The PDK used here is IHP SG13G2 with a modified .lib file: the timing, capacitance and power values were changed, while the .lef, .gds and wire RC files are unchanged. All results below are for the modified .lib, and differ from what the original PDK gives.

**config.mk**
```make
export PLATFORM = ihp-sg13g2
export DESIGN_NAME = rob_commit_flat
export DESIGN_NICKNAME = d
export VERILOG_FILES = /design/src/rtl/rob_commit_if.sv /design/src/rtl/rob_commit.sv /design/src/flat_wrapper.sv
export SDC_FILE = /design/constraint.sdc
export NUM_CORES = 1
export LEC_CHECK = 0
export BUFFER_PORTS_ARGS = -buffer_cell sg13g2_buf_1
export CAP_MARGIN = 20
export CORE_ASPECT_RATIO = 0.7
export CORE_UTILIZATION = 48
export CTS_CLUSTER_SIZE = 4
export DETAILED_ROUTE_END_ITERATION = 8
export LIB_FILES = /design/modified/sg13g2_stdcell_typ_1p20V_25C.lib
export PLACE_DENSITY = 0.84
export SLEW_MARGIN = 15
export SYNTH_ARGS = -nofsm -noshare
export SYNTH_HDL_FRONTEND = slang
export SYNTH_SLANG_ARGS = --single-unit
```
**constraint.sdc**
```tcl
create_clock -name clk -period 4.9 [get_ports clk]
set_clock_uncertainty 0.05 [all_clocks]
set_input_delay 1.47 -clock clk [delete_from_list [all_inputs] [get_ports clk]]
set_output_delay 1.47 -clock clk [all_outputs]
set_load 0.005 [all_outputs]
```
**src/rtl/rob_commit_if.sv**
```systemverilog
// Bundle of the ROB-head, store-queue and retire-side signals around the commit stage.
// The master side is the ROB/store queue, and the slave side is rob_commit.
interface rob_commit_if #(
  parameter int ROB_IDX_W = 5
);
  logic                 head_valid_i;
  logic                 head_done_i;
  logic [ROB_IDX_W-1:0] head_rob_idx_i;
  logic                 head_regf_we_i;
  logic [4:0]           head_rd_addr_i;
  logic [31:0]          head_rd_data_i;
  logic [31:0]          head_pc_i;
  logic                 head_is_store_i;
  logic                 head_br_en_i;
  logic [31:0]          head_pc_new_i;
  logic                 store_ack_i;

  logic                 dequeue_o;
  logic                 store_req_o;
  logic [ROB_IDX_W-1:0] store_rob_idx_o;
  logic                 regf_we_o;
  logic [4:0]           regf_rd_addr_o;
  logic [31:0]          regf_rd_data_o;
  logic [ROB_IDX_W-1:0] commit_rob_idx_o;
  logic                 commit_valid_o;
  logic [31:0]          commit_pc_o;
  logic [63:0]          order_o;
  logic                 flush_o;
  logic [31:0]          redirect_pc_o;

  modport master (
    output head_valid_i, head_done_i, head_rob_idx_i, head_regf_we_i, head_rd_addr_i,
           head_rd_data_i, head_pc_i, head_is_store_i, head_br_en_i, head_pc_new_i,
           store_ack_i,
    input  dequeue_o, store_req_o, store_rob_idx_o, regf_we_o, regf_rd_addr_o,
           regf_rd_data_o, commit_rob_idx_o, commit_valid_o, commit_pc_o, order_o,
           flush_o, redirect_pc_o
  );

  modport slave (
    input  head_valid_i, head_done_i, head_rob_idx_i, head_regf_we_i, head_rd_addr_i,
           head_rd_data_i, head_pc_i, head_is_store_i, head_br_en_i, head_pc_new_i,
           store_ack_i,
    output dequeue_o, store_req_o, store_rob_idx_o, regf_we_o, regf_rd_addr_o,
           regf_rd_data_o, commit_rob_idx_o, commit_valid_o, commit_pc_o, order_o,
           flush_o, redirect_pc_o
  );
endinterface

```
**src/rtl/rob_commit.sv**
```systemverilog
// In-order retirement stage: retires the ROB head and drives the register-file write port.
// It also holds stores until the store queue acknowledges them, and flushes the pipeline on a redirect.
module rob_commit #(
  parameter int ROB_IDX_W    = 5,
  parameter int FLUSH_CYCLES = 2
) (
  input logic         clk,
  input logic         rst,
  rob_commit_if.slave rob
);

  localparam logic [1:0] RUN        = 2'd0;
  localparam logic [1:0] STORE_WAIT = 2'd1;
  localparam logic [1:0] DRAIN      = 2'd2;

  logic [1:0]           state;
  logic [3:0]           drain_cnt;
  logic                 ready;
  logic                 deq;
  logic [ROB_IDX_W-1:0] head_idx;

  assign ready    = rob.head_valid_i & rob.head_done_i;
  assign head_idx = rob.head_rob_idx_i;

  // Stores retire only in the cycle in which the store queue acks. In DRAIN, the head is ignored.
  always_comb begin
    deq = 1'b0;
    case (state)
      RUN:        deq = ready & ~rob.head_is_store_i;
      STORE_WAIT: deq = rob.store_ack_i;
      default:    deq = 1'b0;
    endcase
  end

  assign rob.dequeue_o = deq & rst;

  always_ff @(posedge clk or negedge rst) begin
    if (!rst) begin
      state                <= RUN;
      drain_cnt            <= 4'd0;
      rob.store_req_o      <= 1'b0;
      rob.store_rob_idx_o  <= '0;
      rob.regf_we_o        <= 1'b0;
      rob.regf_rd_addr_o   <= 5'd0;
      rob.regf_rd_data_o   <= 32'd0;
      rob.commit_rob_idx_o <= '0;
      rob.commit_valid_o   <= 1'b0;
      rob.commit_pc_o      <= 32'd0;
      rob.order_o          <= 64'd0;
      rob.flush_o          <= 1'b0;
      rob.redirect_pc_o    <= 32'd0;
    end else begin
      rob.commit_valid_o <= 1'b0;
      rob.regf_we_o      <= 1'b0;
      rob.flush_o        <= 1'b0;

      if (deq) begin
        rob.commit_valid_o   <= 1'b1;
        rob.commit_rob_idx_o <= head_idx;
        rob.commit_pc_o      <= rob.head_pc_i;
        rob.regf_we_o        <= rob.head_regf_we_i & (rob.head_rd_addr_i != 5'd0);
        rob.regf_rd_addr_o   <= rob.head_rd_addr_i;
        rob.regf_rd_data_o   <= rob.head_rd_data_i;
        rob.order_o          <= rob.order_o + 64'd1;
      end

      case (state)
        RUN: begin
          if (ready && rob.head_is_store_i) begin
            state               <= STORE_WAIT;
            rob.store_req_o     <= 1'b1;
            rob.store_rob_idx_o <= head_idx;
          end else if (ready && rob.head_br_en_i) begin
            state             <= DRAIN;
            drain_cnt         <= 4'(FLUSH_CYCLES);
            rob.flush_o       <= 1'b1;
            rob.redirect_pc_o <= rob.head_pc_new_i;
          end
        end
        STORE_WAIT: begin
          if (rob.store_ack_i) begin
            state           <= RUN;
            rob.store_req_o <= 1'b0;
          end
        end
        DRAIN: begin
          // Loaded with FLUSH_CYCLES, so leaving at 1 gives exactly FLUSH_CYCLES drain cycles
          drain_cnt <= drain_cnt - 4'd1;
          if (drain_cnt <= 4'd1) begin
            state <= RUN;
          end
        end
        default: state <= RUN;
      endcase
    end
  end

endmodule

```
**src/flat_wrapper.sv**
```systemverilog
// flat-port wrapper written by rule: the top's interface ports become plain ports
module rob_commit_flat 
#(
  parameter int ROB_IDX_W    = 5,
  parameter int FLUSH_CYCLES = 2
)
  (clk, rst, rob_head_valid_i, rob_head_done_i, rob_head_rob_idx_i, rob_head_regf_we_i, rob_head_rd_addr_i, rob_head_rd_data_i, rob_head_pc_i, rob_head_is_store_i, rob_head_br_en_i, rob_head_pc_new_i, rob_store_ack_i, rob_dequeue_o, rob_store_req_o, rob_store_rob_idx_o, rob_regf_we_o, rob_regf_rd_addr_o, rob_regf_rd_data_o, rob_commit_rob_idx_o, rob_commit_valid_o, rob_commit_pc_o, rob_order_o, rob_flush_o, rob_redirect_pc_o);
  rob_commit_if #(.ROB_IDX_W(ROB_IDX_W)) rob_i ();
  input logic clk;
  input logic rst;
  input wire logic [$bits(rob_i.head_valid_i)-1:0] rob_head_valid_i;
  input wire logic [$bits(rob_i.head_done_i)-1:0] rob_head_done_i;
  input wire logic [$bits(rob_i.head_rob_idx_i)-1:0] rob_head_rob_idx_i;
  input wire logic [$bits(rob_i.head_regf_we_i)-1:0] rob_head_regf_we_i;
  input wire logic [$bits(rob_i.head_rd_addr_i)-1:0] rob_head_rd_addr_i;
  input wire logic [$bits(rob_i.head_rd_data_i)-1:0] rob_head_rd_data_i;
  input wire logic [$bits(rob_i.head_pc_i)-1:0] rob_head_pc_i;
  input wire logic [$bits(rob_i.head_is_store_i)-1:0] rob_head_is_store_i;
  input wire logic [$bits(rob_i.head_br_en_i)-1:0] rob_head_br_en_i;
  input wire logic [$bits(rob_i.head_pc_new_i)-1:0] rob_head_pc_new_i;
  input wire logic [$bits(rob_i.store_ack_i)-1:0] rob_store_ack_i;
  output wire logic [$bits(rob_i.dequeue_o)-1:0] rob_dequeue_o;
  output wire logic [$bits(rob_i.store_req_o)-1:0] rob_store_req_o;
  output wire logic [$bits(rob_i.store_rob_idx_o)-1:0] rob_store_rob_idx_o;
  output wire logic [$bits(rob_i.regf_we_o)-1:0] rob_regf_we_o;
  output wire logic [$bits(rob_i.regf_rd_addr_o)-1:0] rob_regf_rd_addr_o;
  output wire logic [$bits(rob_i.regf_rd_data_o)-1:0] rob_regf_rd_data_o;
  output wire logic [$bits(rob_i.commit_rob_idx_o)-1:0] rob_commit_rob_idx_o;
  output wire logic [$bits(rob_i.commit_valid_o)-1:0] rob_commit_valid_o;
  output wire logic [$bits(rob_i.commit_pc_o)-1:0] rob_commit_pc_o;
  output wire logic [$bits(rob_i.order_o)-1:0] rob_order_o;
  output wire logic [$bits(rob_i.flush_o)-1:0] rob_flush_o;
  output wire logic [$bits(rob_i.redirect_pc_o)-1:0] rob_redirect_pc_o;
  assign rob_i.head_valid_i = rob_head_valid_i;
  assign rob_i.head_done_i = rob_head_done_i;
  assign rob_i.head_rob_idx_i = rob_head_rob_idx_i;
  assign rob_i.head_regf_we_i = rob_head_regf_we_i;
  assign rob_i.head_rd_addr_i = rob_head_rd_addr_i;
  assign rob_i.head_rd_data_i = rob_head_rd_data_i;
  assign rob_i.head_pc_i = rob_head_pc_i;
  assign rob_i.head_is_store_i = rob_head_is_store_i;
  assign rob_i.head_br_en_i = rob_head_br_en_i;
  assign rob_i.head_pc_new_i = rob_head_pc_new_i;
  assign rob_i.store_ack_i = rob_store_ack_i;
  assign rob_dequeue_o = rob_i.dequeue_o;
  assign rob_store_req_o = rob_i.store_req_o;
  assign rob_store_rob_idx_o = rob_i.store_rob_idx_o;
  assign rob_regf_we_o = rob_i.regf_we_o;
  assign rob_regf_rd_addr_o = rob_i.regf_rd_addr_o;
  assign rob_regf_rd_data_o = rob_i.regf_rd_data_o;
  assign rob_commit_rob_idx_o = rob_i.commit_rob_idx_o;
  assign rob_commit_valid_o = rob_i.commit_valid_o;
  assign rob_commit_pc_o = rob_i.commit_pc_o;
  assign rob_order_o = rob_i.order_o;
  assign rob_flush_o = rob_i.flush_o;
  assign rob_redirect_pc_o = rob_i.redirect_pc_o;
  rob_commit #(.ROB_IDX_W(ROB_IDX_W), .FLUSH_CYCLES(FLUSH_CYCLES)) u_core (.clk(clk), .rst(rst), .rob(rob_i));
endmodule
```
**ihp-sg13g2_excerpts/config.mk**
```make
# Some lines of ihp-sg13g2/config.mk
# A value set with ?= is a default, which the design's own settings replace.
export DONT_USE_CELLS += \
sg13g2_lgcp_1 \
sg13g2_sighold \
sg13g2_slgcp_1 \
sg13g2_dfrbp_2
export MIN_ROUTING_LAYER    ?= Metal2
export MAX_ROUTING_LAYER    ?= Metal5
```
**ihp-sg13g2_excerpts/tech.lef**
```lef
# Some lines of ihp-sg13g2/lef/sg13g2_tech.lef
LAYER Metal2
  TYPE ROUTING ;
  DIRECTION VERTICAL ;
  PITCH 0.48 ;
  WIDTH 0.20 ;
END Metal2
LAYER Metal3
  TYPE ROUTING ;
  DIRECTION HORIZONTAL ;
  PITCH 0.42 ;
  WIDTH 0.20 ;
END Metal3
LAYER Metal4
  TYPE ROUTING ;
  DIRECTION VERTICAL ;
  PITCH 0.48 ;
  WIDTH 0.20 ;
END Metal4
LAYER Metal5
  TYPE ROUTING ;
  DIRECTION HORIZONTAL ;
  PITCH 0.42 ;
  WIDTH 0.20 ;
END Metal5
# Some lines of ihp-sg13g2/lef/sg13g2_stdcell.lef
SITE CoreSite
  CLASS CORE ;
  SIZE 0.48 BY 3.78 ;
END CoreSite
```
**ihp-sg13g2_excerpts/setRC.tcl**
```tcl
# Some lines of ihp-sg13g2/setRC.tcl
# Resistance in kohm and capacitance in pF, per um of wire. Final timing uses extracted values instead.
set_layer_rc -layer Metal2 -resistance 2.53519E-03 -capacitance 1.69121E-04
set_layer_rc -layer Metal3 -resistance 1.54329E-03 -capacitance 1.82832E-04
set_layer_rc -layer Metal4 -resistance 6.31424E-04 -capacitance 1.66454E-04
set_layer_rc -layer Metal5 -resistance 6.84051E-04 -capacitance 8.57431E-05
set_wire_rc -signal -resistance 2.07259E-03 -capacitance 1.73072E-04
set_wire_rc -clock -resistance 2.48603E-03 -capacitance 1.44812E-04
```
**ihp-sg13g2_excerpts/modified/cells.lib**
```liberty
/* Modified .lib (not the original IHP SG13G2 values) */
/* Excerpt of the modified library that the flow read. It holds, for a selection of cell families,
   the type with the most total area after synthesis (run 1). It also covers part of the worst setup
   path after layout (run 1). Some of that path's arcs have their delay table, with only the index
   points near the path's slews and loads. The other tables are samples, cut to their first index
   points. Everything else is left out. */
/* /design/modified/sg13g2_stdcell_typ_1p20V_25C.lib (modified) */
library (sg13g2_stdcell_typ_1p20V_25C) {
  delay_model : table_lookup;
  capacitive_load_unit (1,pf);
  leakage_power_unit : "1pW";
  time_unit : "1ns";
  voltage_unit : "1V";
  nom_voltage : 1.2;
  power_lut_template (POWER_7x7ds1) {
    variable_1 : input_transition_time;
    variable_2 : total_output_net_capacitance;
  }
  lu_table_template (TIMING_DELAY_7x7ds1) {
    variable_1 : input_net_transition;
    variable_2 : total_output_net_capacitance;
  }
  power_lut_template (passive_POWER_7x1ds1) {
    variable_1 : input_transition_time;
  }
  cell (sg13g2_a22oi_1) {
    area : 10.8486;
    cell_leakage_power : 144.42;
    pin (Y) {
      direction : "output";
      function : "!((A1*A2)+(B1*B2))";
      timing () {
        related_pin : "A1";
        timing_sense : negative_unate;
        timing_type : combinational;
        cell_rise (TIMING_DELAY_7x7ds1) {
          index_1 ("0.0186, 0.0966");
          index_2 ("0.001, 0.0234, 0.039");
          values ( \
            "0.101121, 0.346979, 0.515636", \
            "0.153392, 0.409261, 0.578615" \
          );
        }
      }
    }
    pin (A1) {
      direction : "input";
      capacitance : 0.00291739;
    }
    pin (A2) {
      direction : "input";
      capacitance : 0.00290995;
    }
    pin (B1) {
      direction : "input";
      capacitance : 0.0028556;
    }
    pin (B2) {
      direction : "input";
      capacitance : 0.00283447;
    }
  }
  cell (sg13g2_and2_1) {
    area : 9.072;
    pin (X) {
      direction : "output";
      function : "(A*B)";
      timing () {
        related_pin : "B";
        timing_sense : positive_unate;
        timing_type : combinational;
        cell_rise (TIMING_DELAY_7x7ds1) {
          index_1 ("0.0966, 0.174, 0.3294, 0.6408");
          index_2 ("0.001, 0.0234");
          values ( \
            "0.138424, 0.233123", \
            "0.16709, 0.263418", \
            "0.208439, 0.3082", \
            "0.265057, 0.375341" \
          );
        }
      }
    }
    pin (A) {
      direction : "input";
      capacitance : 0.00183064;
    }
    pin (B) {
      direction : "input";
      capacitance : 0.00182601;
    }
  }
  cell (sg13g2_and4_1) {
    area : 14.5152;
    cell_leakage_power : 121.527;
    pin (X) {
      direction : "output";
      function : "(A*B*C*D)";
    }
    pin (A) {
      direction : "input";
      capacitance : 0.00170623;
    }
    pin (B) {
      direction : "input";
      capacitance : 0.00179697;
    }
    pin (C) {
      direction : "input";
      capacitance : 0.00179366;
    }
    pin (D) {
      direction : "input";
      capacitance : 0.00179939;
    }
  }
  cell (sg13g2_buf_1) {
    area : 7.2576;
    pin (X) {
      direction : "output";
      function : "A";
      timing () {
        related_pin : "A";
        timing_sense : positive_unate;
        timing_type : combinational;
        cell_rise (TIMING_DELAY_7x7ds1) {
          index_1 ("0.0186, 0.0966, 0.174");
          index_2 ("0.001, 0.0234");
          values ( \
            "0.0675932, 0.156828", \
            "0.112845, 0.20295", \
            "0.141152, 0.232259" \
          );
        }
        cell_fall (TIMING_DELAY_7x7ds1) {
          index_1 ("0.0186, 0.0966, 0.174");
          index_2 ("0.001, 0.0234, 0.039");
          values ( \
            "0.0716697, 0.146732, 0.194173", \
            "0.116255, 0.193305, 0.240836", \
            "0.143373, 0.222311, 0.26999" \
          );
        }
      }
    }
    pin (A) {
      direction : "input";
      capacitance : 0.00226339;
    }
  }
  cell (sg13g2_buf_4) {
    area : 14.5152;
    cell_leakage_power : 293.498;
    pin (X) {
      direction : "output";
      function : "A";
    }
    pin (A) {
      direction : "input";
      capacitance : 0.00370215;
    }
  }
  cell (sg13g2_dfrbpq_1) {
    area : 48.9888;
    cell_leakage_power : 357.361;
    pin (Q) {
      direction : "output";
      function : "IQ";
      timing () {
        related_pin : "CLK";
        timing_sense : non_unate;
        timing_type : rising_edge;
        cell_rise (TIMING_DELAY_7x7ds1) {
          index_1 ("0.0186, 0.0966, 0.174");
          index_2 ("0.001, 0.0234");
          values ( \
            "0.221963, 0.31461", \
            "0.275314, 0.368777", \
            "0.311764, 0.405055" \
          );
        }
      }
    }
    pin (CLK) {
      direction : "input";
      capacitance : 0.00254811;
      internal_power () {
        rise_power (passive_POWER_7x1ds1) {
          index_1 ("0.0186, 0.0966");
          values ( \
            "0.0170121, 0.0164172" \
          );
        }
      }
    }
    pin (D) {
      direction : "input";
      capacitance : 0.00130605;
    }
    pin (RESET_B) {
      direction : "input";
      capacitance : 0.00467973;
    }
    ff (IQ,IQN) {
      clear : "RESET_B'";
      clocked_on : "CLK";
      next_state : "D";
    }
  }
  cell (sg13g2_inv_1) {
    area : 5.4432;
    cell_leakage_power : 66.7834;
    pin (Y) {
      direction : "output";
      function : "!(A)";
      timing () {
        related_pin : "A";
        timing_sense : negative_unate;
        timing_type : combinational;
        cell_rise (TIMING_DELAY_7x7ds1) {
          index_1 ("0.174, 0.3294");
          index_2 ("0.0234, 0.039");
          values ( \
            "0.275361, 0.361215", \
            "0.364379, 0.472668" \
          );
        }
      }
    }
    pin (A) {
      direction : "input";
      capacitance : 0.00223661;
    }
  }
  cell (sg13g2_mux2_1) {
    area : 18.144;
    cell_leakage_power : 290.68;
    pin (X) {
      direction : "output";
      function : "(!S*A0)+(S*A1)";
      timing () {
        related_pin : "A0";
        timing_sense : positive_unate;
        timing_type : combinational;
        cell_rise (TIMING_DELAY_7x7ds1) {
          index_1 ("0.0186, 0.0966");
          index_2 ("0.001, 0.0234");
          values ( \
            "0.104202, 0.197346", \
            "0.151042, 0.244625" \
          );
        }
      }
      internal_power () {
        related_pin : "S";
        rise_power (POWER_7x7ds1) {
          index_1 ("0.0186, 0.0966, 0.174");
          index_2 ("0.001, 0.0234, 0.039");
          values ( \
            "0.0147044, 0.0153209, 0.0153655", \
            "0.0145564, 0.0151417, 0.0152363", \
            "0.0145059, 0.0149765, 0.0150763" \
          );
        }
      }
    }
    pin (A0) {
      direction : "input";
      capacitance : 0.00250249;
    }
    pin (A1) {
      direction : "input";
      capacitance : 0.00259615;
    }
    pin (S) {
      direction : "input";
      capacitance : 0.00454528;
    }
  }
  cell (sg13g2_nand2_2) {
    area : 10.8864;
    pin (Y) {
      direction : "output";
      function : "!(A*B)";
      timing () {
        related_pin : "B";
        timing_sense : negative_unate;
        timing_type : combinational;
        cell_fall (TIMING_DELAY_7x7ds1) {
          index_1 ("0.174, 0.3294, 0.6408");
          index_2 ("0.001, 0.0468, 0.078");
          values ( \
            "0.113869, 0.324742, 0.437849", \
            "0.140775, 0.408137, 0.534821", \
            "0.17573, 0.538513, 0.694052" \
          );
        }
      }
    }
    pin (A) {
      direction : "input";
      capacitance : 0.0041378;
    }
    pin (B) {
      direction : "input";
      capacitance : 0.00422772;
    }
  }
  cell (sg13g2_nand3b_1) {
    area : 12.7008;
    pin (Y) {
      direction : "output";
      function : "!(!A_N*B*C)";
      timing () {
        related_pin : "A_N";
        timing_sense : positive_unate;
        timing_type : combinational;
        cell_fall (TIMING_DELAY_7x7ds1) {
          index_1 ("0.0186, 0.0966");
          index_2 ("0.001, 0.0234, 0.039");
          values ( \
            "0.122598, 0.344632, 0.494879", \
            "0.173411, 0.395476, 0.546152" \
          );
        }
      }
    }
    pin (A_N) {
      direction : "input";
      capacitance : 0.00164469;
    }
    pin (B) {
      direction : "input";
      capacitance : 0.00220009;
    }
    pin (C) {
      direction : "input";
      capacitance : 0.00221248;
    }
  }
  cell (sg13g2_nand4_1) {
    area : 10.8864;
    cell_leakage_power : 84.2461;
    pin (Y) {
      direction : "output";
      function : "!(A*B*C*D)";
    }
    pin (A) {
      direction : "input";
      capacitance : 0.00212456;
    }
    pin (B) {
      direction : "input";
      capacitance : 0.00222765;
    }
    pin (C) {
      direction : "input";
      capacitance : 0.00224151;
    }
    pin (D) {
      direction : "input";
      capacitance : 0.00221951;
    }
  }
  cell (sg13g2_nor3_1) {
    area : 9.072;
    cell_leakage_power : 96.9858;
    pin (Y) {
      direction : "output";
      function : "!(A+B+C)";
      timing () {
        related_pin : "A";
        timing_sense : negative_unate;
        timing_type : combinational;
        cell_rise (TIMING_DELAY_7x7ds1) {
          index_1 ("0.0186, 0.0966");
          index_2 ("0.001, 0.0234, 0.039");
          values ( \
            "0.106706, 0.383087, 0.572877", \
            "0.142253, 0.421148, 0.611533" \
          );
        }
      }
    }
    pin (A) {
      direction : "input";
      capacitance : 0.00240878;
    }
    pin (B) {
      direction : "input";
      capacitance : 0.00241781;
    }
    pin (C) {
      direction : "input";
      capacitance : 0.00231901;
    }
  }
  cell (sg13g2_o21ai_1) {
    area : 9.072;
    cell_leakage_power : 73.4512;
    pin (Y) {
      direction : "output";
      function : "!((A1+A2)*B1)";
      timing () {
        related_pin : "A2";
        timing_sense : negative_unate;
        timing_type : combinational;
        cell_rise (TIMING_DELAY_7x7ds1) {
          index_1 ("0.0186, 0.0966, 0.174, 0.3294");
          index_2 ("0.001, 0.0234, 0.039");
          values ( \
            "0.104686, 0.387292, 0.579487", \
            "0.157336, 0.451066, 0.643892", \
            "0.19429, 0.513363, 0.706973", \
            "0.247604, 0.629171, 0.83419" \
          );
        }
      }
    }
    pin (A1) {
      direction : "input";
      capacitance : 0.0034727;
    }
    pin (A2) {
      direction : "input";
      capacitance : 0.00344082;
    }
    pin (B1) {
      direction : "input";
      capacitance : 0.00330592;
    }
  }
  cell (sg13g2_or4_1) {
    area : 14.5152;
    cell_leakage_power : 81.9119;
    pin (X) {
      direction : "output";
      function : "(A+B+C+D)";
      timing () {
        related_pin : "A";
        timing_sense : positive_unate;
        timing_type : combinational;
        cell_rise (TIMING_DELAY_7x7ds1) {
          index_1 ("0.0186, 0.0966");
          index_2 ("0.001, 0.0234, 0.039");
          values ( \
            "0.072954, 0.148166, 0.195886", \
            "0.11948, 0.194527, 0.242263" \
          );
        }
      }
    }
    pin (A) {
      direction : "input";
      capacitance : 0.00230319;
    }
    pin (B) {
      direction : "input";
      capacitance : 0.00222246;
    }
    pin (C) {
      direction : "input";
      capacitance : 0.00219331;
    }
    pin (D) {
      direction : "input";
      capacitance : 0.00212024;
    }
  }
  cell (sg13g2_xnor2_1) {
    area : 14.5152;
    cell_leakage_power : 206.453;
    pin (Y) {
      direction : "output";
      function : "!(A^B)";
      timing () {
        related_pin : "A";
        timing_sense : non_unate;
        timing_type : combinational;
        cell_rise (TIMING_DELAY_7x7ds1) {
          index_1 ("0.0186, 0.0966");
          index_2 ("0.001, 0.0234, 0.039");
          values ( \
            "0.0799623, 0.27403, 0.40623", \
            "0.120449, 0.321317, 0.454052" \
          );
        }
      }
      internal_power () {
        related_pin : "B";
        rise_power (POWER_7x7ds1) {
          index_1 ("0.0186, 0.0966");
          index_2 ("0.001, 0.0234, 0.039");
          values ( \
            "0.0109774, 0.0109318, 0.0106828", \
            "0.0105121, 0.0107297, 0.0106768" \
          );
        }
      }
    }
    pin (A) {
      direction : "input";
      capacitance : 0.00416012;
    }
    pin (B) {
      direction : "input";
      capacitance : 0.00376535;
    }
  }
}
```
Results with the modified .lib:
# ---- Word-level counts from Yosys, hierarchy flattened
# Cells that the tools add are included.
dict set report word_totals {
  out_inout_bits 180
  register_bits 185
  wordCells 58
  inputBits 114
}
dict set report classes {
  n_addsub 2
  mux 17
  n_lt_le_gt_ge 1
  n_eq_ne 8
  n_bitwise 6
  n_reduce_logical 11
}
# operator count
set op_table {}
lappend op_table {{$add 64x1->64 const B} 1}
lappend op_table {{$reduce_and 3->1} 4}
lappend op_table {{$mux 2} 4}
lappend op_table {{$mux 4} 2}
lappend op_table {{$pmux 4 s2} 1}
lappend op_table {{$mux 1} 7}
lappend op_table {{$ne 2x1->1 const B} 3}
lappend op_table {{$pmux 2 s3} 1}
lappend op_table {{$reduce_bool 5->1} 1}
lappend op_table {{$and 1x1->1} 4}
lappend op_table {{$le 4x1->1 const B} 1}
lappend op_table {{$ne 2x2->1 const B} 2}
lappend op_table {{$pmux 1 s2} 2}
lappend op_table {{$reduce_bool 2->1} 2}
lappend op_table {{$sub 4x1->4 const B} 1}
lappend op_table {{$ne 3x1->1 const B} 1}
lappend op_table {{$eq 2x1->1 const B} 1}
lappend op_table {{$eq 2x2->1 const B} 1}
lappend op_table {{$logic_and 1x1->1} 2}
lappend op_table {{$logic_not 2->1} 1}
lappend op_table {{$not 1->1} 2}
lappend op_table {{$reduce_and 2->1} 1}

# ---- Depth between registers and ports, before layout
# Gate-level depths: netlist (run 1).
dict set report logic_depth {
  depth_word 5
  ltp_mapped 9
  depth_no_buf 6
}

# ---- Worst setup path after synthesis (run 1)
# Ideal clock, no wire load.
dict set report synth_path {
  kind {input port to output port}
  startpoint {input rob_head_is_store_i}
  endpoint {output rob_dequeue_o}
  n_path_buf 2
  path_slack_ns 0.667
  arrival_time_ns 2.713
  required_time_ns 3.380
  cell_stages 7
  cell_sequence {nand3b_1 o21ai_1 nand2_2 inv_1 buf_4 buf_4 and2_1}
}
dict set report synth_between {
  elab_chain_cells 4
}
# element line
set synth_lines {}
lappend synth_lines {{from (decl)} flat_wrapper.sv:18} ;# input wire logic [$bits(rob_i.head_is_store_i)-1:0] rob_head_is_store_i;
lappend synth_lines {{$not 1->1} rob_commit.sv:29} ;# RUN: deq = ready & ~rob.head_is_store_i;
lappend synth_lines {{$and 1x1->1} rob_commit.sv:29}
lappend synth_lines {{$pmux 1 s2} rob_commit.sv:28} ;# case (state)
lappend synth_lines {{via u_core.deq} rob_commit.sv:19} ;# logic deq;
lappend synth_lines {{$and 1x1->1} rob_commit.sv:35} ;# assign rob.dequeue_o = deq & rst;
lappend synth_lines {{to (decl)} flat_wrapper.sv:22} ;# output wire logic [$bits(rob_i.dequeue_o)-1:0] rob_dequeue_o;
# The timed path passes the listed nets, and every way through them passes these cells.

# ---- Worst setup path after layout (run 1)
dict set report layout_path {
  startpoint {input rob_head_is_store_i}
  endpoint {output rob_dequeue_o}
}
dict set report layout_between {
  elab_chain_cells 4
}
# element line
set layout_lines {}
lappend layout_lines {{$not 1->1} rob_commit.sv:29}
lappend layout_lines {{$and 1x1->1} rob_commit.sv:29}
lappend layout_lines {{$pmux 1 s2} rob_commit.sv:28}
lappend layout_lines {{$and 1x1->1} rob_commit.sv:35}
# Every way passes these cells.

# ---- The excerpt's cells in the synthesized netlist (run 1)
# cell count total_area_um2
set synth_cell_usage {}
lappend synth_cell_usage {dfrbpq_1 185 9062.9}
lappend synth_cell_usage {mux2_1 112 2032.1}
lappend synth_cell_usage {xnor2_1 34 493.5}
lappend synth_cell_usage {nor3_1 22 199.6}
lappend synth_cell_usage {nand4_1 17 185.1}
lappend synth_cell_usage {buf_4 11 159.7}
lappend synth_cell_usage {inv_1 27 147.0}
lappend synth_cell_usage {buf_1 16 116.1}
lappend synth_cell_usage {and4_1 6 87.1}
lappend synth_cell_usage {o21ai_1 6 54.4}
lappend synth_cell_usage {and2_1 5 45.4}
lappend synth_cell_usage {or4_1 3 43.5}
lappend synth_cell_usage {a22oi_1 4 43.4}
lappend synth_cell_usage {nand3b_1 2 25.4}
lappend synth_cell_usage {nand2_2 1 10.9}
lappend synth_cell_usage {{other types (15)} 118 1281.0}
lappend synth_cell_usage {{all cells} 569 13987.1}

# ---- Slew, load and delay along the final worst setup path (run 1)
# With extracted wires. A load is pins plus wire; the timer also models wire resistance, so a delay can differ from the table's value at that load.
dict set report layout_launch {
  kind {input port to output port}
  input_arrival_ns 1.4700
}
# cell pins edges wire_delay_in_ns input_slew_ns fanout load_pF arc_delay_ns
set layout_path_arcs {}
lappend layout_path_arcs {buf_1 {A -> X} {fall -> fall} 0.0001 0.0002 3 0.0136 0.1031}
lappend layout_path_arcs {nand3b_1 {A_N -> Y} {fall -> fall} 0.0002 0.0682 1 0.0042 0.1863}
lappend layout_path_arcs {o21ai_1 {A2 -> Y} {fall -> rise} 0.0000 0.1062 2 0.0110 0.2941}
lappend layout_path_arcs {nand2_2 {B -> Y} {rise -> fall} 0.0002 0.2613 6 0.0319 0.2922}
lappend layout_path_arcs {inv_1 {A -> Y} {fall -> rise} 0.0001 0.2196 6 0.0246 0.3086}
lappend layout_path_arcs {and2_1 {B -> X} {rise -> rise} 0.0004 0.2400 1 0.0088 0.2189}
lappend layout_path_arcs {buf_1 {A -> X} {rise -> rise} 0.0001 0.0762 1 0.0138 0.1523}
dict set report layout_path_end {
  arrival_time_ns 3.0269
  required_time_ns 3.3800
  path_slack_ns 0.3531
}

Results with the modified .lib:
==> report_table.html, run 1 <==
<table>
<tr><th>Metric</th><th>Value</th></tr>
<tr><th colspan="2">Floorplan</th></tr>
<tr><td>Initial Util</td><td>49.1%</td></tr>
<tr><td>Chip width</td><td>239 um</td></tr>
<tr><td>Height of the die</td><td>178 um</td></tr>
<tr><td>IO Count</td><td>294</td></tr>
<tr><td>Core Footprint</td><td>0.0285 mm2</td></tr>
<tr><td>Standard-cell row count</td><td>37</td></tr>
<tr><td>Floorplan die area</td><td>0.0425 mm2</td></tr>
<tr><td>Tap cells</td><td>0</td></tr>
<tr><th colspan="2">Yosys</th></tr>
<tr><td>Net count after synthesis</td><td>683</td></tr>
<tr><td>Mux contribution to synthesized area</td><td>14.5%</td></tr>
<tr><td>Synthesis Warnings</td><td>1</td></tr>
<tr><td>Largest family of logic cells by synthesized area</td><td>multiplexers</td></tr>
<tr><td>Sequential cell area fraction in the yosys report</td><td>64.8%</td></tr>
<tr><td>Synthesized-area fraction occupied by xor and xnor cells</td><td>6.64%</td></tr>
<tr><td>Yosys reg bits</td><td>185</td></tr>
<tr><td>Post-Syn Instances</td><td>569</td></tr>
<tr><td>Post-synthesis cell area</td><td>0.0140 mm2</td></tr>
<tr><td>Compound-cell area share of the yosys netlist</td><td>0.855%</td></tr>
<tr><td>Dominant register cell in the synthesized netlist</td><td>dfrbpq_1</td></tr>
<tr><td>Post-synthesis cell type count</td><td>30</td></tr>
<tr><td>Basic-gate share of the synthesized area counting and, or, nand and nor cells</td><td>9.79%</td></tr>
<tr><td>Average size of a mapped cell</td><td>24.6 um2</td></tr>
<tr><th colspan="2">Min path</th></tr>
<tr><td>Hold-critical path depth</td><td>1</td></tr>
<tr><td>Class of the tightest hold or removal check</td><td>reg -&gt; reg</td></tr>
<tr><td>Worst min-delay path endpoint</td><td>u_core.rob.order_o[21]$_DFFE_PN0P_</td></tr>
<tr><td>Hold wc startpoint</td><td>u_core.rob.order_o[21]$_DFFE_PN0P_</td></tr>
<tr><th colspan="2">Cells and area</th></tr>
<tr><td>Footprint of the multi-input gates</td><td>0.00445 mm2</td></tr>
<tr><td>Fraction of layout cells with a size suffix above 1</td><td>7.34%</td></tr>
<tr><td>Register Area</td><td>0.00906 mm2</td></tr>
<tr><td>Post-synthesis to final-layout area growth</td><td>26.9%</td></tr>
<tr><td>Nets</td><td>1049</td></tr>
<tr><td>Final antenna diode count</td><td>0</td></tr>
<tr><td>Non-filler cells, final</td><td>940</td></tr>
<tr><td>Count of filler cells inserted in the layout</td><td>1296</td></tr>
<tr><td>Final design instance area without fill</td><td>0.0178 mm2</td></tr>
<tr><th colspan="2">Detailed routing</th></tr>
<tr><td>Per-cell routed wire length</td><td>32.0 um</td></tr>
<tr><td>Post-detailed-route count of antenna-violating nets</td><td>0</td></tr>
<tr><td>Number of remaining DRC errors</td><td>0</td></tr>
<tr><td>Pre-Repair DR Iteration Count</td><td>6</td></tr>
<tr><td>Routed via count</td><td>5539</td></tr>
<tr><td>Detailed-route wire length</td><td>30.1 mm</td></tr>
<tr><td>Number of design-rule violations left by the first detailed-router iteration</td><td>292</td></tr>
<tr><td>Vias/cell</td><td>5.89</td></tr>
<tr><th colspan="2">Placed design</th></tr>
<tr><td>Area after DPL</td><td>0.0162 mm2</td></tr>
<tr><td>Global placer's final weighted congestion</td><td>0.617</td></tr>
<tr><td>HPWL after detailed placement</td><td>23.8 mm</td></tr>
<tr><td>Number of buffers inserted by port buffering</td><td>293</td></tr>
<tr><td>Total placed cells including tap cells</td><td>884</td></tr>
<tr><th colspan="2">CTS</th></tr>
<tr><td>Clk slew on worst S/H paths</td><td>0.04 ns</td></tr>
<tr><td>H-tree levels</td><td>5</td></tr>
<tr><td>Cell at the root of the clock tree</td><td>buf_8</td></tr>
<tr><td># hold bufs at CTS</td><td>0</td></tr>
<tr><td>Worst-case clock buffer depth</td><td>3</td></tr>
<tr><td>Sink Count</td><td>185</td></tr>
<tr><td>Cts bufs inserted</td><td>49</td></tr>
<tr><td>Number of gates resized after CTS</td><td>0</td></tr>
<tr><td>Number of buffers inserted by post-CTS setup repair</td><td>0</td></tr>
<tr><td>Clock latency at the later pin of the worst-skew pair</td><td>0.52 ns</td></tr>
<tr><td>Clock tree from TritonCTS</td><td>built</td></tr>
<tr><th colspan="2">Global routing</th></tr>
<tr><td>Overflow after GRT</td><td>0</td></tr>
<tr><td>Initial antenna violation count</td><td>0</td></tr>
<tr><td>Maximum number of pins on one net before global-route repair</td><td>17</td></tr>
<tr><td>First-pass GRT wire length</td><td>45.4 mm</td></tr>
<tr><td>Global router's overall resource usage</td><td>9.27%</td></tr>
<tr><td>Vias in the first global route</td><td>6092</td></tr>
<tr><th colspan="2">Critical path</th></tr>
<tr><td>Worst reg2reg endpoint</td><td>u_core.rob.order_o[36]$_DFFE_PN0P_</td></tr>
<tr><td>Required time worst endpoint</td><td>3.38 ns</td></tr>
<tr><td>CP startpoint kind</td><td>primary input</td></tr>
<tr><td>Kind of end point of the critical path</td><td>output port</td></tr>
<tr><td>CP max FO</td><td>6</td></tr>
<tr><td>Critical path type</td><td>in -&gt; out</td></tr>
<tr><td>Critical R2R Launch</td><td>u_core.rob.order_o[20]$_DFFE_PN0P_</td></tr>
<tr><td>Arrival @ worst endpoint</td><td>3.03 ns</td></tr>
<tr><td>Slack of the worst reg-to-reg path</td><td>2.13 ns</td></tr>
<tr><td>Path depth of the worst reg2reg path</td><td>7</td></tr>
<tr><th colspan="2">Power</th></tr>
<tr><td>Total power consumption of the routed design</td><td>7.13 mW</td></tr>
<tr><td>Share of power burned in combinational logic</td><td>13.9%</td></tr>
<tr><td>Power Density</td><td>402 mW/mm2</td></tr>
<tr><td>Part of the power in registers</td><td>60.6%</td></tr>
<tr><td>Peak supply drop</td><td>6.83 mV</td></tr>
<tr><td>Switching power of the nets</td><td>0.966 mW</td></tr>
<tr><td>Internal power summed over all cells</td><td>6.16 mW</td></tr>
<tr><td>Switching Share</td><td>13.6%</td></tr>
<tr><td>Lkg Pwr</td><td>782 nW</td></tr>
<tr><td>Clock group share of total power</td><td>25.4%</td></tr>
<tr><th colspan="2">STA</th></tr>
<tr><td>Worst slew pin tran</td><td>0.719 ns</td></tr>
<tr><td>Number of hold-slack violations in the final timing report</td><td>0</td></tr>
<tr><td>Period Utilization, post-route</td><td>92.8%</td></tr>
<tr><td>Total negative slack</td><td>0 ns</td></tr>
<tr><td>Final critical path time including I/O delays and setup</td><td>4.55 ns</td></tr>
<tr><td>Unrepaired setup endpoints after global routing</td><td>false</td></tr>
<tr><td>Headroom to the max-slew limit</td><td>71.3%</td></tr>
<tr><td>Max-fanout violation count</td><td>1</td></tr>
<tr><td>Endpoints failing setup</td><td>0</td></tr>
<tr><td>FMAX</td><td>220 MHz</td></tr>
<tr><td>Fin. max-slew vios</td><td>0</td></tr>
<tr><td>Min Hold Slack</td><td>0.366 ns</td></tr>
<tr><th colspan="2">Run</th></tr>
<tr><td>Maximum Capacitance Violations</td><td>0</td></tr>
<tr><th colspan="2">Run status</th></tr>
<tr><td>Violated checks</td><td>max-fanout violations</td></tr>
<tr><td>Outcome</td><td>finished with violations</td></tr>
</table>
## power groups by stage
stage / logic (mW) / clock network, mW / registers, mW
finish: 0.994 / 1.81 / 4.32
global route: 1.06 / 1.89 / 4.36
global placement: 0.980 / 0 / 4.34
CTS: 1.01 / 1.83 / 4.32
detailed placement: 0.993 / 0 / 4.35
floorplan: 0.529 / 0 / 4.33
## state kept, by name (all words and copies together), names as in the netlist, 2 cells and up
signal,count
u_core.rob.commit_rob_idx_o,5
u_core.rob.redirect_pc_o,32
u_core.rob.order_o,64
u_core.rob.regf_rd_data_o,32
u_core.rob.commit_pc_o,32
u_core.state,2
u_core.rob.store_rob_idx_o,5
u_core.rob.regf_rd_addr_o,5
u_core.drain_cnt,4
## cell type report
cell class	count	area share, %
multi-input combinational	326	25.1
sequential	185	51.1
timing repair buffer	346	14.2
clock buffer	56	8.83
inverter	27	0.828
## per-layer routing
metal   vias to the layer above  global-route usage, %  routed length [um]
Metal3                       62                   15.9               14200
Metal5                        -                      0                   0
Metal4                        0                      0                 341
Metal2                     2631                   21.9               15500
Metal1                     2846                      -                   -
## metrics by stage
stage | utilization, % | setup slack (ns)
after floorplan | - | 0.667
after global placement | 56.9 | 0.296
after detailed placement | 56.9 | 0.343
after CTS | 62.4 | 0.303
after global routing | 62.4 | 0.127
final | 62.4 | 0.353
## how the worst max path moves through the flow
stage / slack, ns / startpoint / depth (start not counted) / to
after floorplan: 0.67 / rob_head_is_store_i / 7 / rob_dequeue_o
after global placement: 0.30 / rob_head_is_store_i / 7 / rob_dequeue_o
after detailed placement: 0.34 / rob_head_is_store_i / 7 / rob_dequeue_o
after CTS: 0.30 / rob_head_is_store_i / 7 / rob_dequeue_o
after global routing: 0.13 / rob_head_is_store_i / 7 / rob_dequeue_o
final: 0.35 / rob_head_is_store_i / 7 / rob_dequeue_o
## cells in the mapped netlist (all sizes together), types with 2 or more instances
master,count,area (um2)
nand3,15,136
nor2,20,145
inv,27,147
nor4,12,174
a22oi,4,43.4
nand3b,2,25.4
or2,2,18.1
nand2,25,185
nor3,27,281
mux2,112,2030
nand4,17,185
dfrbpq,185,9060
xor2,30,435
and4,6,87.1
o21ai,6,54.4
xnor2,34,494
buf,31,327
and3,2,25.4
or4,3,43.5
and2,5,45.4
## cell usage in the layout, fill, tap and decap left out, types with 20 or more instances in the layout
master | synthesis | final
buf_1 | 16 | 343
buf_8 | 1 | 33
dfrbpq_1 | 185 | 185
inv_1 | 27 | 27
mux2_1 | 112 | 112
nand2_1 | 24 | 24
nor2_1 | 20 | 20
nor3_1 | 22 | 22
xnor2_1 | 34 | 34
xor2_1 | 30 | 30
## kinds of logic after synthesis
group | count (synthesis)
AND/OR/NAND/NOR | 138
buffers and inverters | 58
multiplexers | 112
flip-flops | 185
XOR/XNOR | 64
AO/OA/AOI/OAI | 12
## worst max-delay path, cell delays in order
cell and delay (ns):
buf_1 0.10, nand3b_1 0.19, o21ai_1 0.29, nand2_2 0.29, inv_1 0.31, and2_1 0.22
buf_1 0.15
No activity file was read; power rests on OpenSTA's default activity.
==> inputs of run 2 (changes only) <==
--- a/config.mk
+++ b/config.mk
@@ -7,12 +7,15 @@
 export LEC_CHECK = 0
 export BUFFER_PORTS_ARGS = -buffer_cell sg13g2_buf_1
 export CAP_MARGIN = 20
+export CELL_PAD_IN_SITES_DETAIL_PLACEMENT = 2
+export CELL_PAD_IN_SITES_GLOBAL_PLACEMENT = 2
 export CORE_ASPECT_RATIO = 0.7
-export CORE_UTILIZATION = 48
+export CORE_UTILIZATION = 38
 export CTS_CLUSTER_SIZE = 4
 export DETAILED_ROUTE_END_ITERATION = 8
+export GPL_ROUTABILITY_DRIVEN = 0
 export LIB_FILES = /design/modified/sg13g2_stdcell_typ_1p20V_25C.lib
-export PLACE_DENSITY = 0.84
+export PLACE_DENSITY = 0.94
 export SLEW_MARGIN = 15
 export SYNTH_ARGS = -nofsm -noshare
 export SYNTH_HDL_FRONTEND = slang
Results with the modified .lib:
==> report_table.html, run 2 (synthesis gave the netlist of run 1 again) <==
<table>
<tr><th>Metric</th><th>Value</th></tr>
<tr><th colspan="2">Cells and area</th></tr>
<tr><td>Register Area</td><td>0.00906 mm2</td></tr>
<tr><td>Final core area utilization</td><td>48.9%</td></tr>
<tr><td>Number of flip-flops in the largest register</td><td>64</td></tr>
<tr><td>Register with the highest flop count</td><td>u_core.rob.order_o</td></tr>
<tr><td>Final antenna diode count</td><td>0</td></tr>
<tr><td>Post-synthesis to final-layout area growth</td><td>27.0%</td></tr>
<tr><td>Count of filler cells inserted in the layout</td><td>2151</td></tr>
<tr><td>Footprint of the multi-input gates</td><td>0.00445 mm2</td></tr>
<tr><td>Commonest non-fill, non-tap cell in the layout</td><td>buf_1</td></tr>
<tr><td>Nets</td><td>1051</td></tr>
<tr><td>Fraction of layout cells with a size suffix above 1</td><td>7.22%</td></tr>
<tr><td>Top library cells by usage in the layout, fill and taps aside</td><td>346 x buf_1, 185 x dfrbpq_1, 112 x mux2_1</td></tr>
<tr><td>Final design instance area without fill</td><td>0.0178 mm2</td></tr>
<tr><th colspan="2">Critical path</th></tr>
<tr><td>Path depth of the worst reg2reg path</td><td>10</td></tr>
<tr><td>CP max FO</td><td>4</td></tr>
<tr><td>Critical path type</td><td>in -&gt; out</td></tr>
<tr><td>Kind of end point of the critical path</td><td>output port</td></tr>
<tr><td>Arrival @ worst endpoint</td><td>2.86 ns</td></tr>
<tr><td>CP startpoint kind</td><td>primary input</td></tr>
<tr><td>Required time worst endpoint</td><td>3.38 ns</td></tr>
<tr><th colspan="2">Power</th></tr>
<tr><td>Share of power burned in combinational logic</td><td>14.4%</td></tr>
<tr><td>Clock group share of total power</td><td>25.5%</td></tr>
<tr><td>Lkg Pwr</td><td>1240 nW</td></tr>
<tr><td>Total power consumption of the routed design</td><td>7.25 mW</td></tr>
<tr><td>Peak supply drop</td><td>3.48 mV</td></tr>
<tr><td>Switching Share</td><td>15.0%</td></tr>
<tr><td>Switching power of the nets</td><td>1.08 mW</td></tr>
<tr><td>Part of the power in registers</td><td>60.1%</td></tr>
<tr><td>Internal power summed over all cells</td><td>6.16 mW</td></tr>
<tr><td>Power Density</td><td>408 mW/mm2</td></tr>
<tr><th colspan="2">CTS</th></tr>
<tr><td>Clk slew on worst S/H paths</td><td>0.04 ns</td></tr>
<tr><td>Sink Count</td><td>185</td></tr>
<tr><td>Cts bufs inserted</td><td>49</td></tr>
<tr><td>Clock latency at the later pin of the worst-skew pair</td><td>0.53 ns</td></tr>
<tr><td>Number of gates resized after CTS</td><td>0</td></tr>
<tr><td>Number of buffers inserted by post-CTS setup repair</td><td>0</td></tr>
<tr><td>Cell at the root of the clock tree</td><td>buf_8</td></tr>
<tr><td>H-tree levels</td><td>5</td></tr>
<tr><td># hold bufs at CTS</td><td>0</td></tr>
<tr><td>Worst-case clock buffer depth</td><td>3</td></tr>
<tr><td>Clock tree from TritonCTS</td><td>built</td></tr>
<tr><th colspan="2">Min path</th></tr>
<tr><td>Class of the tightest hold or removal check</td><td>reg -&gt; reg</td></tr>
<tr><td>Hold-critical path depth</td><td>1</td></tr>
<tr><th colspan="2">STA</th></tr>
<tr><td>Min Hold Slack</td><td>0.366 ns</td></tr>
<tr><td>Headroom to the max-slew limit</td><td>71.9%</td></tr>
<tr><td>Total negative slack</td><td>0 ns</td></tr>
<tr><td>FMAX</td><td>229 MHz</td></tr>
<tr><td>Period Utilization, post-route</td><td>89.3%</td></tr>
<tr><td>Max-fanout violation count</td><td>1</td></tr>
<tr><td>Endpoints failing setup</td><td>0</td></tr>
<tr><td>Fin. max-slew vios</td><td>0</td></tr>
<tr><td>Unrepaired setup endpoints after global routing</td><td>false</td></tr>
<tr><td>Worst slew pin tran</td><td>0.705 ns</td></tr>
<tr><td>Number of hold-slack violations in the final timing report</td><td>0</td></tr>
<tr><td>Final critical path time including I/O delays and setup</td><td>4.38 ns</td></tr>
<tr><th colspan="2">Floorplan</th></tr>
<tr><td>Height of the die</td><td>196 um</td></tr>
<tr><td>Standard-cell row count</td><td>42</td></tr>
<tr><td>Initial Util</td><td>38.5%</td></tr>
<tr><td>Floorplan die area</td><td>0.0517 mm2</td></tr>
<tr><td>Tap cells</td><td>0</td></tr>
<tr><td>Chip width</td><td>264 um</td></tr>
<tr><td>IO Count</td><td>294</td></tr>
<tr><td>Core Footprint</td><td>0.0363 mm2</td></tr>
<tr><th colspan="2">Placed design</th></tr>
<tr><td>Area after DPL</td><td>0.0162 mm2</td></tr>
<tr><td>HPWL after detailed placement</td><td>28.2 mm</td></tr>
<tr><td>Number of buffers inserted by port buffering</td><td>293</td></tr>
<tr><th colspan="2">Detailed routing</th></tr>
<tr><td>Detailed-route wire length</td><td>38.2 mm</td></tr>
<tr><td>Vias/cell</td><td>6.08</td></tr>
<tr><td>Number of design-rule violations left by the first detailed-router iteration</td><td>246</td></tr>
<tr><td>Post-detailed-route count of antenna-violating nets</td><td>0</td></tr>
<tr><td>Per-cell routed wire length</td><td>40.5 um</td></tr>
<tr><td>Routed via count</td><td>5725</td></tr>
<tr><td>Number of remaining DRC errors</td><td>0</td></tr>
<tr><td>Pre-Repair DR Iteration Count</td><td>4</td></tr>
<tr><th colspan="2">Run status</th></tr>
<tr><td>Violated checks</td><td>max-fanout violations</td></tr>
<tr><td>Outcome</td><td>finished with violations</td></tr>
<tr><th colspan="2">Global routing</th></tr>
<tr><td>Maximum number of pins on one net before global-route repair</td><td>17</td></tr>
<tr><td>Vias in the first global route</td><td>6456</td></tr>
<tr><td>First-pass GRT wire length</td><td>55.7 mm</td></tr>
<tr><td>Overflow after GRT</td><td>0</td></tr>
<tr><td>Initial antenna violation count</td><td>0</td></tr>
<tr><td>Global router's overall resource usage</td><td>9.55%</td></tr>
<tr><th colspan="2">Run</th></tr>
<tr><td>Maximum Capacitance Violations</td><td>0</td></tr>
</table>
-- run 2: cell count changes in the layout (fill, tap and decap cells not counted), sizes merged --
cell / before / now
buf: 402 / 404
-- run 2: power by group through the flow --
stage	Combinational [mW]	Clock, mW	Sequential (mW)
after floorplan	0.529	0	4.33
after global placement	0.977	0	4.35
after detailed placement	1.01	0	4.37
after CTS	1.06	1.87	4.36
after global routing	1.11	1.93	4.39
final	1.05	1.85	4.35
-- run 2: layer usage --
layer / wire (um) / global-route usage (%)
Metal3: 16500 / 15.0
Metal4: 213 / 0.0165
Metal5: 0 / 0
Metal2: 21500 / 24.1
-- run 2: stage by stage --
step	instances	setup slack [ns]
global route	942	0.408
global placement	886	0.524
finish	942	0.524
floorplan	569	0.667
CTS	942	0.573
detailed placement	886	0.288
-- run 2: critical path, stage by stage --
cell and delay, ns:
buf_1 0.11, nand3b_1 0.23, o21ai_1 0.33, nand2_2 0.24, inv_1 0.16, and2_1 0.18, buf_1 0.13
-- run 2: layout make-up --
cell class,instances,area share (%)
clock buffer,56,8.83
inverter,27,0.828
multi-input combinational,326,25.1
sequential,185,51.0
timing repair buffer,348,14.2
-- run 2: path summary, 6_finish.rpt --
kind | start | end | slack [ns]
setup / recovery | rob_head_is_store_i | rob_dequeue_o | 0.52
setup reg to reg | u_core.state[0]$_DFFE_PN0P_ | u_core.rob.regf_rd_data_o[10]$_DFFE_PN0P_ | 1.59
hold / removal | u_core.rob.order_o[35]$_DFFE_PN0P_ | u_core.rob.order_o[35]$_DFFE_PN0P_ | 0.37
max in group asynchronous | rst | u_core.rob.order_o[22]$_DFFE_PN0P_ | 1.80
min in group asynchronous | rst | u_core.rob.redirect_pc_o[1]$_DFFE_PN0P_ | 1.39
hold reg to reg | u_core.rob.order_o[35]$_DFFE_PN0P_ | u_core.rob.order_o[35]$_DFFE_PN0P_ | 0.37
==> inputs of run 3 (changes only) <==
--- a/config.mk
+++ b/config.mk
@@ -7,15 +7,13 @@
 export LEC_CHECK = 0
 export BUFFER_PORTS_ARGS = -buffer_cell sg13g2_buf_1
 export CAP_MARGIN = 20
-export CELL_PAD_IN_SITES_DETAIL_PLACEMENT = 2
-export CELL_PAD_IN_SITES_GLOBAL_PLACEMENT = 2
 export CORE_ASPECT_RATIO = 0.7
-export CORE_UTILIZATION = 38
+export CORE_UTILIZATION = 48
 export CTS_CLUSTER_SIZE = 4
 export DETAILED_ROUTE_END_ITERATION = 8
 export GPL_ROUTABILITY_DRIVEN = 0
 export LIB_FILES = /design/modified/sg13g2_stdcell_typ_1p20V_25C.lib
-export PLACE_DENSITY = 0.94
+export PLACE_DENSITY = 0.74
 export SLEW_MARGIN = 15
 export SYNTH_ARGS = -nofsm -noshare
 export SYNTH_HDL_FRONTEND = slang
Results with the modified .lib:
==> report_table.html, run 3 (synthesis gave the netlist of run 1 again) <==
<table>
<tr><th>Metric</th><th>Value</th></tr>
<tr><th colspan="2">Run status</th></tr>
<tr><td>Outcome</td><td>finished with violations</td></tr>
<tr><td>Violated checks</td><td>max-fanout violations</td></tr>
<tr><th colspan="2">STA</th></tr>
<tr><td>Max-fanout violation count</td><td>1</td></tr>
<tr><td>Endpoints failing setup</td><td>0</td></tr>
<tr><td>Number of hold-slack violations in the final timing report</td><td>0</td></tr>
<tr><td>Period Utilization, post-route</td><td>94.2%</td></tr>
<tr><td>FMAX</td><td>217 MHz</td></tr>
<tr><td>Unrepaired setup endpoints after global routing</td><td>false</td></tr>
<tr><td>Total negative slack</td><td>0 ns</td></tr>
<tr><td>Worst slew pin tran</td><td>0.658 ns</td></tr>
<tr><td>Fin. max-slew vios</td><td>0</td></tr>
<tr><td>Final critical path time including I/O delays and setup</td><td>4.62 ns</td></tr>
<tr><td>Post-route worst setup slack</td><td>0.282 ns</td></tr>
<tr><td>Headroom to the max-slew limit</td><td>73.8%</td></tr>
<tr><th colspan="2">Global routing</th></tr>
<tr><td>Vias in the first global route</td><td>6114</td></tr>
<tr><td>Maximum number of pins on one net before global-route repair</td><td>17</td></tr>
<tr><td>Global routing usage on Metal2</td><td>20.7%</td></tr>
<tr><td>Overflow after GRT</td><td>0</td></tr>
<tr><td>Metal3 Track Usage GR</td><td>16.4%</td></tr>
<tr><td>Global routing usage on Metal4</td><td>0%</td></tr>
<tr><td>Initial antenna violation count</td><td>0</td></tr>
<tr><td>GRT busiest layer</td><td>Metal2</td></tr>
<tr><td>Global router's overall resource usage</td><td>9.18%</td></tr>
<tr><td>First-pass GRT wire length</td><td>44.5 mm</td></tr>
<tr><th colspan="2">Placed design</th></tr>
<tr><td>Number of buffers inserted by port buffering</td><td>293</td></tr>
<tr><td>HPWL after detailed placement</td><td>24.0 mm</td></tr>
<tr><td>Pre-CTS setup slack</td><td>0.253 ns</td></tr>
<tr><th colspan="2">Critical path</th></tr>
<tr><td>Critical path type</td><td>in -&gt; out</td></tr>
<tr><td>Slack of the worst reg-to-reg path</td><td>1.95 ns</td></tr>
<tr><td>Worst reg2reg endpoint</td><td>u_core.rob.commit_pc_o[18]$_DFFE_PN0P_</td></tr>
<tr><td>Required time worst endpoint</td><td>3.38 ns</td></tr>
<tr><td>Path depth of the worst reg2reg path</td><td>9</td></tr>
<tr><td>CP max FO</td><td>7</td></tr>
<tr><td>Kind of end point of the critical path</td><td>output port</td></tr>
<tr><td>CP startpoint kind</td><td>primary input</td></tr>
<tr><td>Arrival @ worst endpoint</td><td>3.10 ns</td></tr>
<tr><td>Critical R2R Launch</td><td>u_core.state[0]$_DFFE_PN0P_</td></tr>
<tr><th colspan="2">Detailed routing</th></tr>
<tr><td>Pre-Repair DR Iteration Count</td><td>4</td></tr>
<tr><td>Post-detailed-route count of antenna-violating nets</td><td>0</td></tr>
<tr><td>Detailed-route wire length</td><td>30.0 mm</td></tr>
<tr><td>Vias/cell</td><td>5.81</td></tr>
<tr><td>Number of design-rule violations left by the first detailed-router iteration</td><td>168</td></tr>
<tr><td>Per-cell routed wire length</td><td>32.0 um</td></tr>
<tr><td>Number of remaining DRC errors</td><td>0</td></tr>
<tr><td>Routed via count</td><td>5451</td></tr>
<tr><th colspan="2">Power</th></tr>
<tr><td>Share of power burned in combinational logic</td><td>13.9%</td></tr>
<tr><td>Power Density</td><td>401 mW/mm2</td></tr>
<tr><td>Total power consumption of the routed design</td><td>7.12 mW</td></tr>
<tr><td>Part of the power in registers</td><td>60.6%</td></tr>
<tr><td>Switching power of the nets</td><td>0.955 mW</td></tr>
<tr><td>Switching Share</td><td>13.4%</td></tr>
<tr><td>Lkg Pwr</td><td>772 nW</td></tr>
<tr><td>Internal power summed over all cells</td><td>6.16 mW</td></tr>
<tr><td>Peak supply drop</td><td>4.70 mV</td></tr>
<tr><td>Clock group share of total power</td><td>25.5%</td></tr>
<tr><th colspan="2">Cells and area</th></tr>
<tr><td>Final antenna diode count</td><td>0</td></tr>
<tr><td>Fraction of layout cells with a size suffix above 1</td><td>7.35%</td></tr>
<tr><td>Count of filler cells inserted in the layout</td><td>1345</td></tr>
<tr><td>Commonest non-fill, non-tap cell in the layout</td><td>buf_1</td></tr>
<tr><td>Register with the highest flop count</td><td>u_core.rob.order_o</td></tr>
<tr><td>Number of flip-flops in the largest register</td><td>64</td></tr>
<tr><td>Top library cells by usage in the layout, fill and taps aside</td><td>342 x buf_1, 185 x dfrbpq_1, 112 x mux2_1</td></tr>
<tr><td>Post-synthesis to final-layout area growth</td><td>26.8%</td></tr>
<tr><td>Nets</td><td>1048</td></tr>
<tr><th colspan="2">CTS</th></tr>
<tr><td># hold bufs at CTS</td><td>0</td></tr>
<tr><td>Cell at the root of the clock tree</td><td>buf_8</td></tr>
<tr><td>Sink Count</td><td>185</td></tr>
<tr><td>Clock tree from TritonCTS</td><td>built</td></tr>
<tr><td>Number of buffers inserted by post-CTS setup repair</td><td>0</td></tr>
<tr><td>H-tree levels</td><td>5</td></tr>
<tr><td>Clk slew on worst S/H paths</td><td>0.04 ns</td></tr>
<tr><td>Clock latency at the later pin of the worst-skew pair</td><td>0.53 ns</td></tr>
<tr><td>Worst-case clock buffer depth</td><td>3</td></tr>
<tr><td>Cts bufs inserted</td><td>49</td></tr>
<tr><td>Number of gates resized after CTS</td><td>0</td></tr>
<tr><th colspan="2">Min path</th></tr>
<tr><td>Class of the tightest hold or removal check</td><td>reg -&gt; reg</td></tr>
<tr><td>Hold wc startpoint</td><td>u_core.rob.order_o[10]$_DFFE_PN0P_</td></tr>
<tr><td>Worst min-delay path endpoint</td><td>u_core.rob.order_o[10]$_DFFE_PN0P_</td></tr>
<tr><td>Hold-critical path depth</td><td>1</td></tr>
<tr><th colspan="2">Floorplan</th></tr>
<tr><td>IO Count</td><td>294</td></tr>
<tr><td>Initial Util</td><td>49.1%</td></tr>
<tr><td>Height of the die</td><td>178 um</td></tr>
<tr><td>Tap cells</td><td>0</td></tr>
<tr><td>Standard-cell row count</td><td>37</td></tr>
<tr><td>Floorplan die area</td><td>0.0425 mm2</td></tr>
<tr><td>Chip width</td><td>239 um</td></tr>
<tr><td>Core Footprint</td><td>0.0285 mm2</td></tr>
<tr><th colspan="2">Run</th></tr>
<tr><td>Maximum Capacitance Violations</td><td>0</td></tr>
</table>
==> run 3: critical path: stages <==
cell and delay, ns:
buf_1 0.09, nand3b_1 0.29, o21ai_1 0.40, nand2_2 0.21, inv_1 0.29, and2_1 0.20, buf_1 0.15
==> run 3: worst max-delay path by stage <==
stage / from / endpoint / slack (ns) / cells past startpoint
6_report: rob_head_is_store_i / rob_dequeue_o / 0.28 / 7
5_1_grt: rob_head_is_store_i / rob_dequeue_o / 0.11 / 7
4_1_cts: rob_head_is_store_i / rob_dequeue_o / 0.24 / 7
3_5_place_dp: rob_head_is_store_i / rob_dequeue_o / 0.25 / 7
3_3_place_gp: rob_head_is_store_i / rob_dequeue_o / 0.36 / 7
2_1_floorplan: rob_head_is_store_i / rob_dequeue_o / 0.67 / 7
==> run 3: power by group through the flow <==
stage / clock (mW) / combinational, mW / sequential (mW)
2_1_floorplan: 0 / 0.529 / 4.33
3_3_place_gp: 0 / 0.984 / 4.34
3_5_place_dp: 0 / 0.998 / 4.35
4_1_cts: 1.83 / 1.01 / 4.31
5_1_grt: 1.90 / 1.06 / 4.35
6_report: 1.81 / 0.993 / 4.31
==> run 3: cell type report <==
class / count / area (um2) / share of cell area (%)
Clock buffer: 56 / 1570 / 8.84
Inverter: 27 / 147 / 0.829
Multi-Input combinational cell: 326 / 4450 / 25.1
Sequential cell: 185 / 9060 / 51.1
Timing Repair Buffer: 345 / 2510 / 14.1
==> run 3: routing by layer <==
metal   vias up  wire length [um]
Metal5        -                 0
Metal4        0               108
Metal3       47             14900
Metal2     2565             15000
Metal1     2839                 -
==> run 3: stage by stage <==
| step | cell area [um2] | cells | util [%] | hold slack, ns |
|---|---|---|---|---|
| 5_1_grt | 17700 | 939 | 62.3 | 0.386 |
| 2_1_floorplan | 14000 | 569 | - | 0.332 |
| 3_3_place_gp | 16200 | 883 | 56.8 | 0.347 |
| 4_1_cts | 17700 | 939 | 62.3 | 0.371 |
| 6_report | 17700 | 939 | 62.3 | 0.366 |
| 3_5_place_dp | 16200 | 883 | 56.8 | 0.355 |
